===== config.mk =====
export PLATFORM = asap7
export DESIGN_NAME = byte_bus_arbiter
export DESIGN_NICKNAME = d
export VERILOG_FILES = /design/src/rtl/byte_bus_arbiter.sv
export SDC_FILE = /design/constraint.sdc
export NUM_CORES = 1
export LEC_CHECK = 0
export BUFFER_PORTS_ARGS = -buffer_cell BUFx2_ASAP7_75t_R
export CORE_MARGIN = 1
export CORE_UTILIZATION = 55
export CORNER = TC
export DETAILED_ROUTE_END_ITERATION = 6
export PLACE_DENSITY = 0.79
export SLEW_MARGIN = 20
export SYNTH_ARGS = -nofsm -noshare
export SYNTH_HDL_FRONTEND = slang
export SYNTH_SLANG_ARGS = --single-unit

===== constraint.sdc =====
# times in ps, capacitances in fF
create_clock -name clk -period 460 [get_ports clk]
set_clock_uncertainty 5 [all_clocks]
set_input_delay 69 -clock clk [delete_from_list [all_inputs] [get_ports clk]]
set_output_delay 69 -clock clk [all_outputs]
set_load 10 [all_outputs]

===== src/rtl/byte_bus_arbiter.sv =====
// byte_bus_arbiter
//   Shares the single 8-bit external RAM/IO bus between the instruction-cache
//   refill path (always 4-byte reads) and the load/store buffer (1/2/4-byte
//   loads and stores). Multi-byte transfers are serialised into byte cycles
//   and read bytes are assembled little-endian. The RAM returns read data one
//   cycle after it samples mem_a.
//
// Ports
//   clk, rst          system clock, synchronous active-high reset
//   rdy               global ready; low freezes the block and masks mem_wr
//   rollback          flush: aborts reads in flight, never writes
//   if_req/if_addr    fetch request; if_valid/if_data fetch completion
//   ls_req/ls_wr/ls_addr/ls_size/ls_wdata
//                     LSB request; ls_valid/ls_rdata LSB completion
//   io_buffer_full    UART TX buffer full: holds off IO stores
//   mem_din           RAM read byte
//   mem_dout/mem_a/mem_wr
//                     RAM write byte, address and write enable
module byte_bus_arbiter #(
    parameter int ADDR_WIDTH = 32,
    parameter int IO_SEL_HI  = 17
) (
    input  logic                  clk,
    input  logic                  rst,
    input  logic                  rdy,
    input  logic                  rollback,
    input  logic                  if_req,
    input  logic [ADDR_WIDTH-1:0] if_addr,
    output logic                  if_valid,
    output logic [31:0]           if_data,
    input  logic                  ls_req,
    input  logic                  ls_wr,
    input  logic [ADDR_WIDTH-1:0] ls_addr,
    input  logic [1:0]            ls_size,
    input  logic [31:0]           ls_wdata,
    output logic                  ls_valid,
    output logic [31:0]           ls_rdata,
    input  logic                  io_buffer_full,
    input  logic [7:0]            mem_din,
    output logic [7:0]            mem_dout,
    output logic [ADDR_WIDTH-1:0] mem_a,
    output logic                  mem_wr
);

    typedef enum logic [1:0] {S_IDLE, S_READ, S_WRITE} state_e;

    state_e                state_q, state_d;
    logic [2:0]            cnt_q, cnt_d;        // index of the upcoming edge Ek
    logic [2:0]            len_q, len_d;        // transfer length in bytes
    logic                  is_ls_q, is_ls_d;    // owner: 1 = LSB, 0 = fetch
    logic                  replay_q, replay_d;  // read interrupted by rdy low
    logic [ADDR_WIDTH-1:0] base_q, base_d;
    logic [ADDR_WIDTH-1:0] mem_a_q, mem_a_d;
    logic [31:0]           wdata_q, wdata_d;
    logic [31:0]           buf_q, buf_d;        // partially assembled read word
    logic [31:0]           if_data_q, if_data_d;
    logic [31:0]           ls_rdata_q, ls_rdata_d;
    logic [7:0]            mem_dout_q, mem_dout_d;
    logic                  mem_wr_q, mem_wr_d;
    logic                  if_valid_q, if_valid_d;
    logic                  ls_valid_q, ls_valid_d;

    logic       ls_ok, can_accept, take_ls, take_if, read_done, write_done;
    logic [2:0] ls_len;

    // Acceptance: no accept while a valid pulse is out, which yields the
    // one-cycle gap after every completion.
    always_comb begin
        ls_ok      = ls_req && !(ls_wr && (ls_addr[IO_SEL_HI -: 2] == 2'b11) && io_buffer_full);
        can_accept = (state_q == S_IDLE) && rdy && !rollback && !if_valid_q && !ls_valid_q;
        take_ls    = can_accept && ls_ok;
        take_if    = can_accept && !ls_ok && if_req;
        read_done  = (cnt_q == len_q + 3'd1);
        write_done = (cnt_q == len_q);
        unique case (ls_size)
            2'd0:    ls_len = 3'd1;
            2'd1:    ls_len = 3'd2;
            default: ls_len = 3'd4;
        endcase
    end

    // State register
    always_ff @(posedge clk) begin
        if (rst) state_q <= S_IDLE;
        else     state_q <= state_d;
    end

    // Next state
    always_comb begin
        state_d = state_q;
        unique case (state_q)
            S_IDLE: begin
                if (take_ls)      state_d = ls_wr ? S_WRITE : S_READ;
                else if (take_if) state_d = S_READ;
            end
            S_READ: begin
                if (rollback || (rdy && !replay_q && read_done)) state_d = S_IDLE;
            end
            S_WRITE: begin
                if (rdy && write_done) state_d = S_IDLE;
            end
            default: state_d = S_IDLE;
        endcase
    end

    // Datapath / output next values
    always_comb begin
        cnt_d      = cnt_q;
        len_d      = len_q;
        is_ls_d    = is_ls_q;
        replay_d   = replay_q;
        base_d     = base_q;
        mem_a_d    = mem_a_q;
        wdata_d    = wdata_q;
        buf_d      = buf_q;
        if_data_d  = if_data_q;
        ls_rdata_d = ls_rdata_q;
        mem_dout_d = mem_dout_q;
        mem_wr_d   = mem_wr_q;
        if_valid_d = rdy ? 1'b0 : if_valid_q;
        ls_valid_d = rdy ? 1'b0 : ls_valid_q;

        unique case (state_q)
            S_IDLE: begin
                if (take_ls || take_if) begin
                    is_ls_d  = take_ls;
                    base_d   = take_ls ? ls_addr : if_addr;
                    len_d    = take_ls ? ls_len : 3'd4;
                    wdata_d  = ls_wdata;
                    mem_a_d  = take_ls ? ls_addr : if_addr;
                    mem_wr_d = take_ls && ls_wr;
                    cnt_d    = 3'd1;
                    buf_d    = '0;
                    replay_d = 1'b0;
                    if (take_ls && ls_wr) mem_dout_d = ls_wdata[7:0];
                end
            end
            S_READ: begin
                if (rollback) begin
                    mem_a_d  = '0;
                    buf_d    = '0;
                    cnt_d    = '0;
                    replay_d = 1'b0;
                end else if (!rdy) begin
                    replay_d = 1'b1;
                end else if (replay_q) begin
                    // Restart from E0: earlier bytes may be stale after the pause.
                    mem_a_d  = base_q;
                    buf_d    = '0;
                    cnt_d    = 3'd1;
                    replay_d = 1'b0;
                end else begin
                    if (cnt_q < len_q) mem_a_d = base_q + ADDR_WIDTH'(cnt_q);
                    // Byte i arrives at edge E(i+2).
                    for (int unsigned i = 0; i < 4; i++) begin
                        if ({29'd0, cnt_q} == i + 2) buf_d[8*i +: 8] = mem_din;
                    end
                    if (read_done) begin
                        mem_a_d = '0;
                        cnt_d   = '0;
                        if (is_ls_q) begin
                            ls_valid_d = 1'b1;
                            ls_rdata_d = buf_d;
                        end else begin
                            if_valid_d = 1'b1;
                            if_data_d  = buf_d;
                        end
                    end else begin
                        cnt_d = cnt_q + 3'd1;
                    end
                end
            end
            S_WRITE: begin
                if (rdy) begin
                    if (!write_done) begin
                        mem_a_d    = base_q + ADDR_WIDTH'(cnt_q);
                        mem_dout_d = 8'(wdata_q >> {cnt_q, 3'b000});
                        mem_wr_d   = 1'b1;
                        cnt_d      = cnt_q + 3'd1;
                    end else begin
                        mem_a_d    = '0;
                        mem_wr_d   = 1'b0;
                        cnt_d      = '0;
                        ls_valid_d = 1'b1;
                    end
                end
            end
            default: ;
        endcase
    end

    always_ff @(posedge clk) begin
        if (rst) begin
            cnt_q      <= '0;
            len_q      <= '0;
            is_ls_q    <= 1'b0;
            replay_q   <= 1'b0;
            base_q     <= '0;
            mem_a_q    <= '0;
            wdata_q    <= '0;
            buf_q      <= '0;
            if_data_q  <= '0;
            ls_rdata_q <= '0;
            mem_dout_q <= '0;
            mem_wr_q   <= 1'b0;
            if_valid_q <= 1'b0;
            ls_valid_q <= 1'b0;
        end else begin
            cnt_q      <= cnt_d;
            len_q      <= len_d;
            is_ls_q    <= is_ls_d;
            replay_q   <= replay_d;
            base_q     <= base_d;
            mem_a_q    <= mem_a_d;
            wdata_q    <= wdata_d;
            buf_q      <= buf_d;
            if_data_q  <= if_data_d;
            ls_rdata_q <= ls_rdata_d;
            mem_dout_q <= mem_dout_d;
            mem_wr_q   <= mem_wr_d;
            if_valid_q <= if_valid_d;
            ls_valid_q <= ls_valid_d;
        end
    end

    // Output process
    always_comb begin
        mem_wr   = mem_wr_q && rdy;  // a paused write must not strobe the RAM
        mem_a    = mem_a_q;
        mem_dout = mem_dout_q;
        if_valid = if_valid_q;
        if_data  = if_data_q;
        ls_valid = ls_valid_q;
        ls_rdata = ls_rdata_q;
    end

endmodule


======== Yosys cells after proc, flatten, opt, wreduce, memory -nomap -nowiden ========
Index checks and enable logic that the tools add are counted.
word-level totals
  flip-flop bits (word level) ............. 213
  output and inout bits ................... 107
operators by class
  add/subtract/negate cells ............... 3
  magnitude comparators ................... 1
  eq/ne operators ......................... 19
  shift operators ......................... 1
  muxes and demuxes ....................... 64
  bitwise gates (word level) .............. 3
  reductions and logical operators ........ 38
operators with widths
  operator                                                          count
  32-bit two-way mux                                                13
  32-bit one-hot mux with 3 select lines                            1
  8-bit two-way mux                                                 8
  32-bit one-hot mux with 2 select lines                            1
  32-bit by 3-bit adder with 32-bit output                          1
  32-bit by 6-bit >> shifter with 8-bit output                      1
  3-bit two-way mux                                                 8
  1-bit two-way mux                                                 21
  8-bit one-hot mux with 2 select lines                             1
  1-bit logical AND                                                 15
  6-bit AND reduction                                               2
  2-bit two-way mux                                                 5
  5-bit AND reduction                                               2
  3-bit one-hot mux with 3 select lines                             1
  3-bit AND reduction                                               3
  2-bit inequality test (second input constant)                     4
  3-bit by 1-bit adder with 3-bit output (second input constant)    2
  3-bit by 2-bit == test with 1-bit output (second input constant)  2
  3-bit == test                                                     2
  3-bit == test (second input constant)                             2
  1-bit logical NOT                                                 6
  3-bit inequality test (second input constant)                     2
  1-bit one-hot mux with 2 select lines                             3
  2-bit one-hot mux with 3 select lines                             1
  other kinds (13)                                                  22

======== Depth between registers and ports, before layout ========
Gate-level depths: netlist of run 1.
  depth in word-level cells ............... 11
  depth in mapped cells ................... 11
  mapped depth without buffers ............ 9

======== Least setup slack after synthesis of run 1 ========
No wires, ideal clock.
  kind .................................... register to register
  start ................................... register cnt_q[0]
  end ..................................... register mem_a_q[30] (netlist: mem_a[30])
  data arrival time ....................... 400.5 ps
  path slack .............................. 47.7 ps
  stages on the path, launching flop included .. 12
  buffers on the path ..................... 2
  clock period less this slack ............ 412.3 ps
  cells stage by stage .................... DFFHQNx1 -> BUFx2 -> BUFx2 -> OR2x2 -> FAx1 -> INVx1 -> MAJx2 -> OR4x1 -> OR5x1 -> XNOR2x1 -> AO221x1 -> OA211x2
between the ends
  cells in the longest elaborated chain, start to end .. 7
  elaborated cells on any way between the ends .. 14
ends and longest elaborated chain
  what                                      RTL line  text
  from (decl)                               48        logic [2:0] cnt_q, cnt_d;
  from (signal assigned)                    209       cnt_q <= cnt_d;
  32-bit by 3-bit adder with 32-bit output  153, 176
  32-bit two-way mux                        153       if (cnt_q < len_q) mem_a_d = base_q + ADDR_WIDTH'(cnt_q);
  32-bit two-way mux                        158       if (read_done) begin
  32-bit two-way mux                        146       end else if (replay_q) begin
  32-bit two-way mux                        144       end else if (!rdy) begin
  32-bit two-way mux                        139       if (rollback) begin
  32-bit one-hot mux with 3 select lines    123       unique case (state_q)
  to (signal assigned)                      214       mem_a_q <= mem_a_d;
  to (decl)                                 53        logic [ADDR_WIDTH-1:0] mem_a_q, mem_a_d;
Parallel ways exist; a longest one is shown, timed or not. The select of a mux whose other input is x is not followed.
A chain may end at the register's enable or synchronous reset.

======== Final worst setup path of run 1 ========
  start ................................... register cnt_q[0]
  end ..................................... register mem_a_q[9] (netlist: mem_a[9])
Same word-level chain as after synthesis.

==> results of run 1 <==
-- layer usage --
layer	wire length, um	vias up	share of wire (%)	global-route usage (%)
M6	1	0	0.027	0
M7	0	-	0	0
M2	1356	6713	37	27.81
M1	-	4965	-	-
M5	123	2	3.3	2.936
M4	478	148	13	3.835
M3	1719	944	47	23.18
-- kinds of logic (layout without fill, tap and decap cells) --
kind of cell,count (synthesis),after routing,synth area share [%]
AOI/OAI and AO/OA,413,413,28.85
xor gates and xnor gates,16,16,1.598
adders and majority gates,2,2,0.2076
buffers and inverters,311,519,10.64
DFF,213,213,38.46
and+or+nand+nor,361,361,20.24
-- timing repair --
action | 4_1_cts | 5_1_grt
endpoints found under the hold margin | 27 | 2
hold buffers | 27 | 2
gates resized for setup | 0 | 0
endpoints found under the setup margin | 0 | 0
-- final cells by class --
type | count | share of cell area [%]
Clock buffer | 42 | 3.405
Clock inverter | 3 | 0.1188
Inverter | 195 | 4.656
Multi-Input combinational cell | 792 | 44.65
Sequential cell | 213 | 33.73
Tap cell | 126 | 1.996
Timing Repair Buffer | 279 | 11.44
-- cell usage after synthesis, types with 2 or more instances --
library cell,n
AND2x2,30
AND3x1,54
AND4x1,10
AND5x1,2
AO21x1,104
AO221x1,14
AO222x2,4
AO32x1,39
AO33x2,2
AOI211x1,5
AOI21x1,23
AOI221x1,5
BUFx2,107
BUFx3,8
DFFHQNx1,213
INVx1,194
NAND2x1,114
NAND2x2,2
NAND3x1,3
NOR2x1,35
OA211x2,160
OA21x2,27
OA222x2,5
OA22x2,2
OAI21x1,20
OR2x2,24
OR3x1,59
OR4x1,19
OR5x1,7
XNOR2x2,13
XOR2x2,2
-- sequential cells by signal, summed over array words and instances, names as in the netlist, 3 cells and up --
name      count
base_q       32
buf_q        32
if_data      32
ls_rdata     32
mem_a        32
wdata_q      32
mem_dout      8
cnt_q         3
len_q         3
-- how the worst max path moves through the flow --
stage,end,from,slack [ps]
floorplan,mem_a[30],cnt_q[0],48
global placement,mem_a[13],cnt_q[0],50
detailed placement,mem_a[26],cnt_q[0],45
CTS,mem_a[26],cnt_q[0],41
global route,mem_a[16],cnt_q[0],15
finish,mem_a[9],cnt_q[0],32
-- through the flow --
step	area [um^2]	utilization [%]
finish	184.1	63.43
global route	184.1	63.43
CTS	184.0	63.38
detailed placement	175.5	60.47
global placement	175.5	60.47
floorplan	161.5	-
-- worst reg2reg max path: cells and delay by family (launching register included) --
kind / cells / stage delay (ps)
buffers and inverters: 2 / 79
flip-flops: 1 / 91
AO/OA/AOI/OAI: 2 / 31
AND/OR/NAND/NOR: 4 / 200
-- where the power goes --
group / switching [W] / internal [W] / leakage (nW)
Clock: 0.000199 / 0.000253 / 8.50
Combinational: 0.000369 / 0.000230 / 120
Sequential: 0.0000444 / 0.000652 / 47.1
==> impl_metrics.yaml, run 1 <==
cells_and_area:
  layout-drive-gt1-share_pct: 39.30
  area_delta_synth_final_pct: 14.00
  fin_nets: 1621
  instances_no_fill: 1650
  nFillCells: 1545
  seq_area_um2: 62.11
  diodes: 0
  final_cell_mix: "254 x BUFx2, 213 x DFFHQNx1, 193 x INVx1"
  multi_input_area_um2: 82.20
  final_common_cell: "BUFx2"
sta:
  rsz0062_at_grt: "false"
  worstMarginPinSlew_ps: 157.0
  setup_tns_ps: 0
  hold_viol: 0
  slew_headroom_pct: 50.93
  finalCriticalPeriod_ps: 427.8
  setup_violations: 0
  timing.final.crit_share_pct: 92.99
  drv_slew: 0
  fmax_mhz: 2338
  worst_slack_ps: 32.23
  timing.hold.ws_ps: 5.635
min_path:
  holdPathEnd: "buf_q[1]"
  min_delay_path_depth: 2
  hold_path.class: "in2reg"
  holdCritStartpoint: "mem_din[1]"
logic_synthesis:
  syn_nets: 1431
  seq_area_frac_synth_pct: 38.46
  netlist_area_um2: 161.5
  synth-seq-cells: 213
  synthTopCellsByArea: "DFFHQNx1 38%, OA211x2 12%, NAND2x1 6.2%"
  syn_avg_cell_area_um2: 0.1227
  synth_cell_types: 41
  synth_top_cell_area_share_pct: 38.46
  synth_top_area_cell: "DFFHQNx1"
  yosysWarnings: 1
  synthCells: 1316
  synth_flop_cell: "DFFHQNx1"
  postSynth.asyncResetShare_pct: 0
routing:
  drc_errors: 0
  drt-total-wl_um: 3679
  avgRoutedWirePerCell_um: 2.230
  post_drt_via_cell_ratio: 7.741
  num_vias: 12770
  drt_first_pass_iters: 4
  ant_nets: 0
  drt-initial-drc-count: 468
setup_path:
  cp_num_cells: 8
  crit_type: "reg2reg"
  worst-path-buf-inv: 2
  crit_top_cell: "OR3x1"
  path_cells: "INVx1, AND4x1, OR3x1, OR3x1, NAND2x2, BUFx3, AOI21x1, AOI221x1"
  r2r_end: "mem_a[9]"
  ff2ff_path_depth: 8
  crit_family: "simple AND/OR/NAND/NOR gates"
  end_kind: "flop"
  startpoint_type: "flop"
  required_ps: 532
  crit_path_max_fanout: 32
  cpMaxStageDelayCell: "DFFHQNx1"
  timing.rr.start: "cnt_q[0]"
  arrival_ps: 499
  cpPeakStageDelay_ps: 91
  reg2reg_slack_ps: 32
die:
  core_area_um2: 290.3
  start_util_pct: 55.64
  ios: 221
  fp.dieArea_um2: 366.1
  die_y_um: 19.14
  die_w_um: 19.14
  core.rowCount: 63
clocking:
  ctsLongestPathBuffers: 3
  clock_latency_ps: 98
  cts.clk_slew.worst_paths_ps: 17
  root_buffer: "BUFx4"
  numClockSinks: 213
  cts_inserted_buffers: 25
  post-cts-setup-buffers: 0
  htreeDepth: 1
  cts_tree: "built"
placement:
  place_congestion: 0.5814
  port_buffers: 220
  pre_cts_slack_ps: 44.66
  dp_hpwl_um: 2609
  dp_cells: 1576
global_routing:
  grt_pass1_wl_um: 5707
  overflow: 0
  grt_usage_pct: 11.82
  grt_max_degree: 165
  grt_pass1_vias: 11530
pwr:
  peakVddDrop_v: 0.003232
  fin_total_pwr_w: 0.001748
  powerDensity_mw_per_mm2: 9491
  leakagePower_nw: 176.1
outcome:
  status: "completed"
flow_run:
  cap_violations: 0
Note: power is estimated with default switching activity, not from simulation.
==> run 2: changes to the inputs <==
- CAP_MARGIN: unset -> 10
- RECOVER_POWER: unset -> 25
==> run 2 against run 1 <==
Routed wire length is essentially flat. Final area hardly changed. Non-clock buffer count stayed put. Hold slack about the same. Maximum frequency decreased by 0.50%. Sequential share of layout area is essentially flat. Total power about the same. Sequential power is essentially flat. Critical path depth fell by 1. Final cell count is the same. Largest cell class unchanged.
==> impl_metrics.yaml, run 2 (synthesis results as in run 1) <==
routing:
  drt_first_pass_iters: 4
  ant_nets: 0
  wl_m4_um: 484
  post_drt_via_cell_ratio: 7.732
  num_vias: 12760
  wl_m3_um: 1717
  wl_m2_um: 1351
  drt-total-wl_um: 3677
  drt-initial-drc-count: 466
  avgRoutedWirePerCell_um: 2.228
  drc_errors: 0
global_routing:
  grt_pass1_vias: 11530
  grt_pass1_wl_um: 5707
  grt_max_degree: 165
  overflow: 0
  grt_usage_pct: 11.82
clocking:
  cts_tree: "built"
  post-cts-setup-buffers: 0
  root_buffer: "BUFx4"
  clock_latency_ps: 98
  ctsLongestPathBuffers: 3
  numClockSinks: 213
  cts.clk_slew.worst_paths_ps: 17
  cts_inserted_buffers: 25
  htreeDepth: 1
sta:
  setup_tns_ps: 0
  rsz0062_at_grt: "false"
  finalCriticalPeriod_ps: 429.9
  setup_violations: 0
  timing.final.crit_share_pct: 93.46
  worstMarginPinSlew_ps: 156.9
  fmax_mhz: 2326
  drv_slew: 0
  hold_viol: 0
  slew_headroom_pct: 50.96
die:
  start_util_pct: 55.64
  ios: 221
  die_w_um: 19.14
  die_y_um: 19.14
  core.rowCount: 63
  fp.dieArea_um2: 366.1
  core_area_um2: 290.3
min_path:
  min_delay_path_depth: 2
  hold_path.class: "in2reg"
placement:
  dp_hpwl_um: 2609
  place_congestion: 0.5814
  port_buffers: 220
setup_path:
  required_ps: 546
  end_kind: "flop"
  ff2ff_path_depth: 7
  crit_type: "reg2reg"
  crit_path_max_fanout: 64
  startpoint_type: "flop"
  arrival_ps: 515
cells_and_area:
  final_cell_mix: "255 x BUFx2, 213 x DFFHQNx1, 193 x INVx1"
  area_delta_synth_final_pct: 13.99
  final_common_cell: "BUFx2"
  layout-drive-gt1-share_pct: 39.30
  nFillCells: 1546
  fin_nets: 1621
  diodes: 0
pwr:
  p_switching_w: 0.0006119
  leakagePower_nw: 176.1
  sw_frac_of_total_pct: 35.02
  clockPowerShare_pct: 25.9
  fin_total_pwr_w: 0.001747
  peakVddDrop_v: 0.003232
  internal_power_w: 0.001135
  p_seq_share_pct: 39.8
  powerDensity_mw_per_mm2: 9491
  comb_power_share_pct: 34.3
outcome:
  status: "completed"
flow_run:
  cap_violations: 0
-- run 2: changes by cell type in the layout (fill, tap and decap cells not counted) --
| cell | delta |
|---|---|
| BUFx2 | +1 |
| BUFx3 | -1 |
-- run 2: area by class of cell --
cell class / count / area, um^2 / share of cell area (%)
inverters: 195 / 8.573 / 4.657
flip-flops and latches: 213 / 62.11 / 33.74
repair buffers: 279 / 21.05 / 11.44
multi-input cells: 792 / 82.20 / 44.65
clock buffers: 42 / 6.269 / 3.405
well taps: 126 / 3.674 / 1.996
clock inverters: 3 / 0.2187 / 0.1188
-- run 2: routing by layer --
layer / share of wire, % / vias to the layer above / track usage, %
M7: 0 / - / 0
M6: 0 / 0 / 0
M5: 3.3 / 0 / 2.936
M4: 13 / 143 / 3.835
M3: 47 / 939 / 23.18
M2: 37 / 6710 / 27.81
M1: - / 4965 / -
-- run 2: power by group through the flow --
stage | clock network, W | logic, W | registers (W)
floorplan | 0 | 0.000510 | 0.000703
global placement | 0 | 0.000587 | 0.000714
detailed placement | 0 | 0.000591 | 0.000714
CTS | 0.000454 | 0.000596 | 0.000696
global route | 0.000472 | 0.000620 | 0.000699
finish | 0.000452 | 0.000599 | 0.000696
-- run 2: worst paths after layout --
path / startpoint / end / slack [ps]
max: state_q[0] / wdata_q[28] / 30
min: mem_din[1] / buf_q[1] / 6
max reg2reg: state_q[0] / wdata_q[28] / 30
min reg2reg: mem_a[27] / mem_a[27] / 56
-- run 2: worst max-delay path, cell delays in order (launching register included) --
cell,delay [ps]
DFFHQNx1,83
AND4x1,40
AND3x1,38
BUFx2,71
OAI21x1,35
BUFx6f,39
OR2x2,43
OA211x2,35
-- run 2: timing repair --
item / in CTS / in global routing
hold buffers: 27 / 2
resized for setup: 0 / 0
endpoints found under the hold margin: 27 / 2
-- run 2: per-stage QoR --
stage / hold slack (ps) / instances / util, % / setup WS, ps / instance area (um^2)
floorplan: 51.38 / 1316 / - / 47.69 / 161.5
global placement: 54.97 / 1576 / 60.47 / 50.15 / 175.5
detailed placement: 54.95 / 1576 / 60.47 / 44.66 / 175.5
CTS: 1.314 / 1648 / 63.38 / 40.66 / 184.0
global route: 0.2231 / 1650 / 63.43 / 15.04 / 184.1
finish: 5.664 / 1650 / 63.43 / 30.09 / 184.1
==> run 3: changes to the inputs <==
- clock period: 460 -> 510 ps (I/O delays scaled with it)
==> run 3 against run 2 <==
Global-route usage is 0.24 points lower. Combinational power is 11% lower. Register-to-register slack better by 39 ps. Hold slack worse by 1.6 ps. Via count is 1.3% lower. Largest power group unchanged.
==> impl_metrics.yaml, run 3 (synthesis results as in run 1) <==
outcome:
  status: "completed"
sta:
  fmax_mhz: 2268
  rsz0062_at_grt: "false"
  drv_slew: 0
  slew_headroom_pct: 35.75
  setup_violations: 0
  timing.final.crit_share_pct: 86.46
  finalCriticalPeriod_ps: 441.0
  worstMarginPinSlew_ps: 205.6
  worst_slack_ps: 69.03
  hold_viol: 0
  setup_tns_ps: 0
clocking:
  htreeDepth: 1
  cts.clk_slew.worst_paths_ps: 16
  numClockSinks: 213
  ctsLongestPathBuffers: 3
  root_buffer: "BUFx4"
  cts_hold_buf: 1
  clock_latency_ps: 97
  post-cts-setup-buffers: 0
  cts_inserted_buffers: 26
  cts_resized: 0
  cts_tree: "built"
die:
  core_area_um2: 290.3
  die_w_um: 19.14
  start_util_pct: 55.64
  die_y_um: 19.14
  core.rowCount: 63
  fp.dieArea_um2: 366.1
  ios: 221
cells_and_area:
  final_common_cell: "BUFx2"
  fin_nets: 1601
  layout-drive-gt1-share_pct: 38.42
  multi_input_area_um2: 82.20
  diodes: 0
  seq_area_um2: 62.11
  final_cell_mix: "243 x BUFx2, 213 x DFFHQNx1, 193 x INVx1"
  nFillCells: 1585
  instances_no_fill: 1628
  area_delta_synth_final_pct: 12.86
routing:
  wl_m4_um: 463
  ant_nets: 0
  drc_errors: 0
  wl_m3_um: 1666
  drt_first_pass_iters: 4
  drt-total-wl_um: 3606
  avgRoutedWirePerCell_um: 2.215
  wl_m2_um: 1341
  num_vias: 12590
  drt-initial-drc-count: 424
  post_drt_via_cell_ratio: 7.736
flow_run:
  cap_violations: 0
setup_path:
  startpoint_type: "flop"
  crit_path_max_fanout: 26
  crit_top_cell: "OA211x2"
  arrival_ps: 527
  cpPeakStageDelay_ps: 87
  end_kind: "flop"
  cpMaxStageDelayCell: "DFFHQNx1"
  path_cells: "BUFx3, AO22x1, OA211x2, OR3x1, AND2x2, OA211x2, AO33x2"
  required_ps: 596
  crit_type: "reg2reg"
global_routing:
  overflow: 0
  grt_pass1_wl_um: 5612
  grt_max_degree: 165
  grt_usage_pct: 11.57
  grt_pass1_vias: 11210
min_path:
  hold_path.class: "in2reg"
placement:
  dp_hpwl_um: 2512
  dp_cells: 1567
  pre_cts_slack_ps: 56.02
  place_congestion: 0.5582
  port_buffers: 220
pwr:
  fin_total_pwr_w: 0.001568
  peakVddDrop_v: 0.002871
  leakagePower_nw: 173.3
  powerDensity_mw_per_mm2: 8602
## run 3: changes by cell type in the layout (fill, tap and decap cells not counted)
cell    before  now
BUFx4f       8    6
BUFx10       5    4
BUFx2      255  243
INVx5        0    1
BUFx6f       3    1
BUFx3       25   18
INVx3        4    3
BUFx8       22   24
## run 3: worst max-delay path: cells and delay by family (launching register included)
family                 cells  cell delay (ps)
AO/OA/AOI/OAI              4              177
buffers and inverters      1               55
flip-flops                 1               87
AND/OR/NAND/NOR            2              105
## run 3: cell type report
cell class / instances / share of cell area (%)
multi-input cells: 792 / 45.10
flip-flops and latches: 213 / 34.08
repair buffers: 258 / 10.58
inverters: 195 / 4.704
clock buffers: 41 / 3.392
well taps: 126 / 2.016
clock inverters: 3 / 0.1360
## run 3: power by group
group | internal (W) | switching, W
sequential | 0.000588 | 0.0000413
clock | 0.000227 | 0.000179
combinational | 0.000203 | 0.000329
total | 0.00102 | 0.000549
## run 3: stage by stage
step	cell area (um^2)	hold WS, ps	util (%)
finish	182.3	4.063	62.79
global route	182.3	0.4232	62.79
CTS	181.2	0.3478	62.42
detailed placement	174.7	55.17	60.18
global placement	174.7	56.16	60.18
floorplan	161.5	51.38	-
## run 3: path summary, 6_finish.rpt
path               endpoint  depth (start not counted)  slack, ps       start
setup / recovery  mem_a[13]                          7         69    cnt_q[0]
hold / removal     len_q[2]                          3          4  ls_size[1]
setup reg to reg  mem_a[13]                          7         69    cnt_q[0]
hold reg to reg   mem_a[27]                          1         57   mem_a[27]
## run 3: per-layer routing
| layer | up-vias | share of wire, % | global-route usage (%) |
|---|---|---|---|
| M7 | - | 0 | 0 |
| M4 | 144 | 13 | 3.910 |
| M2 | 6638 | 37 | 27.27 |
| M1 | 4924 | - | - |
| M6 | 0 | 0 | 0 |
| M3 | 888 | 46 | 22.38 |
| M5 | 0 | 3.7 | 3.115 |
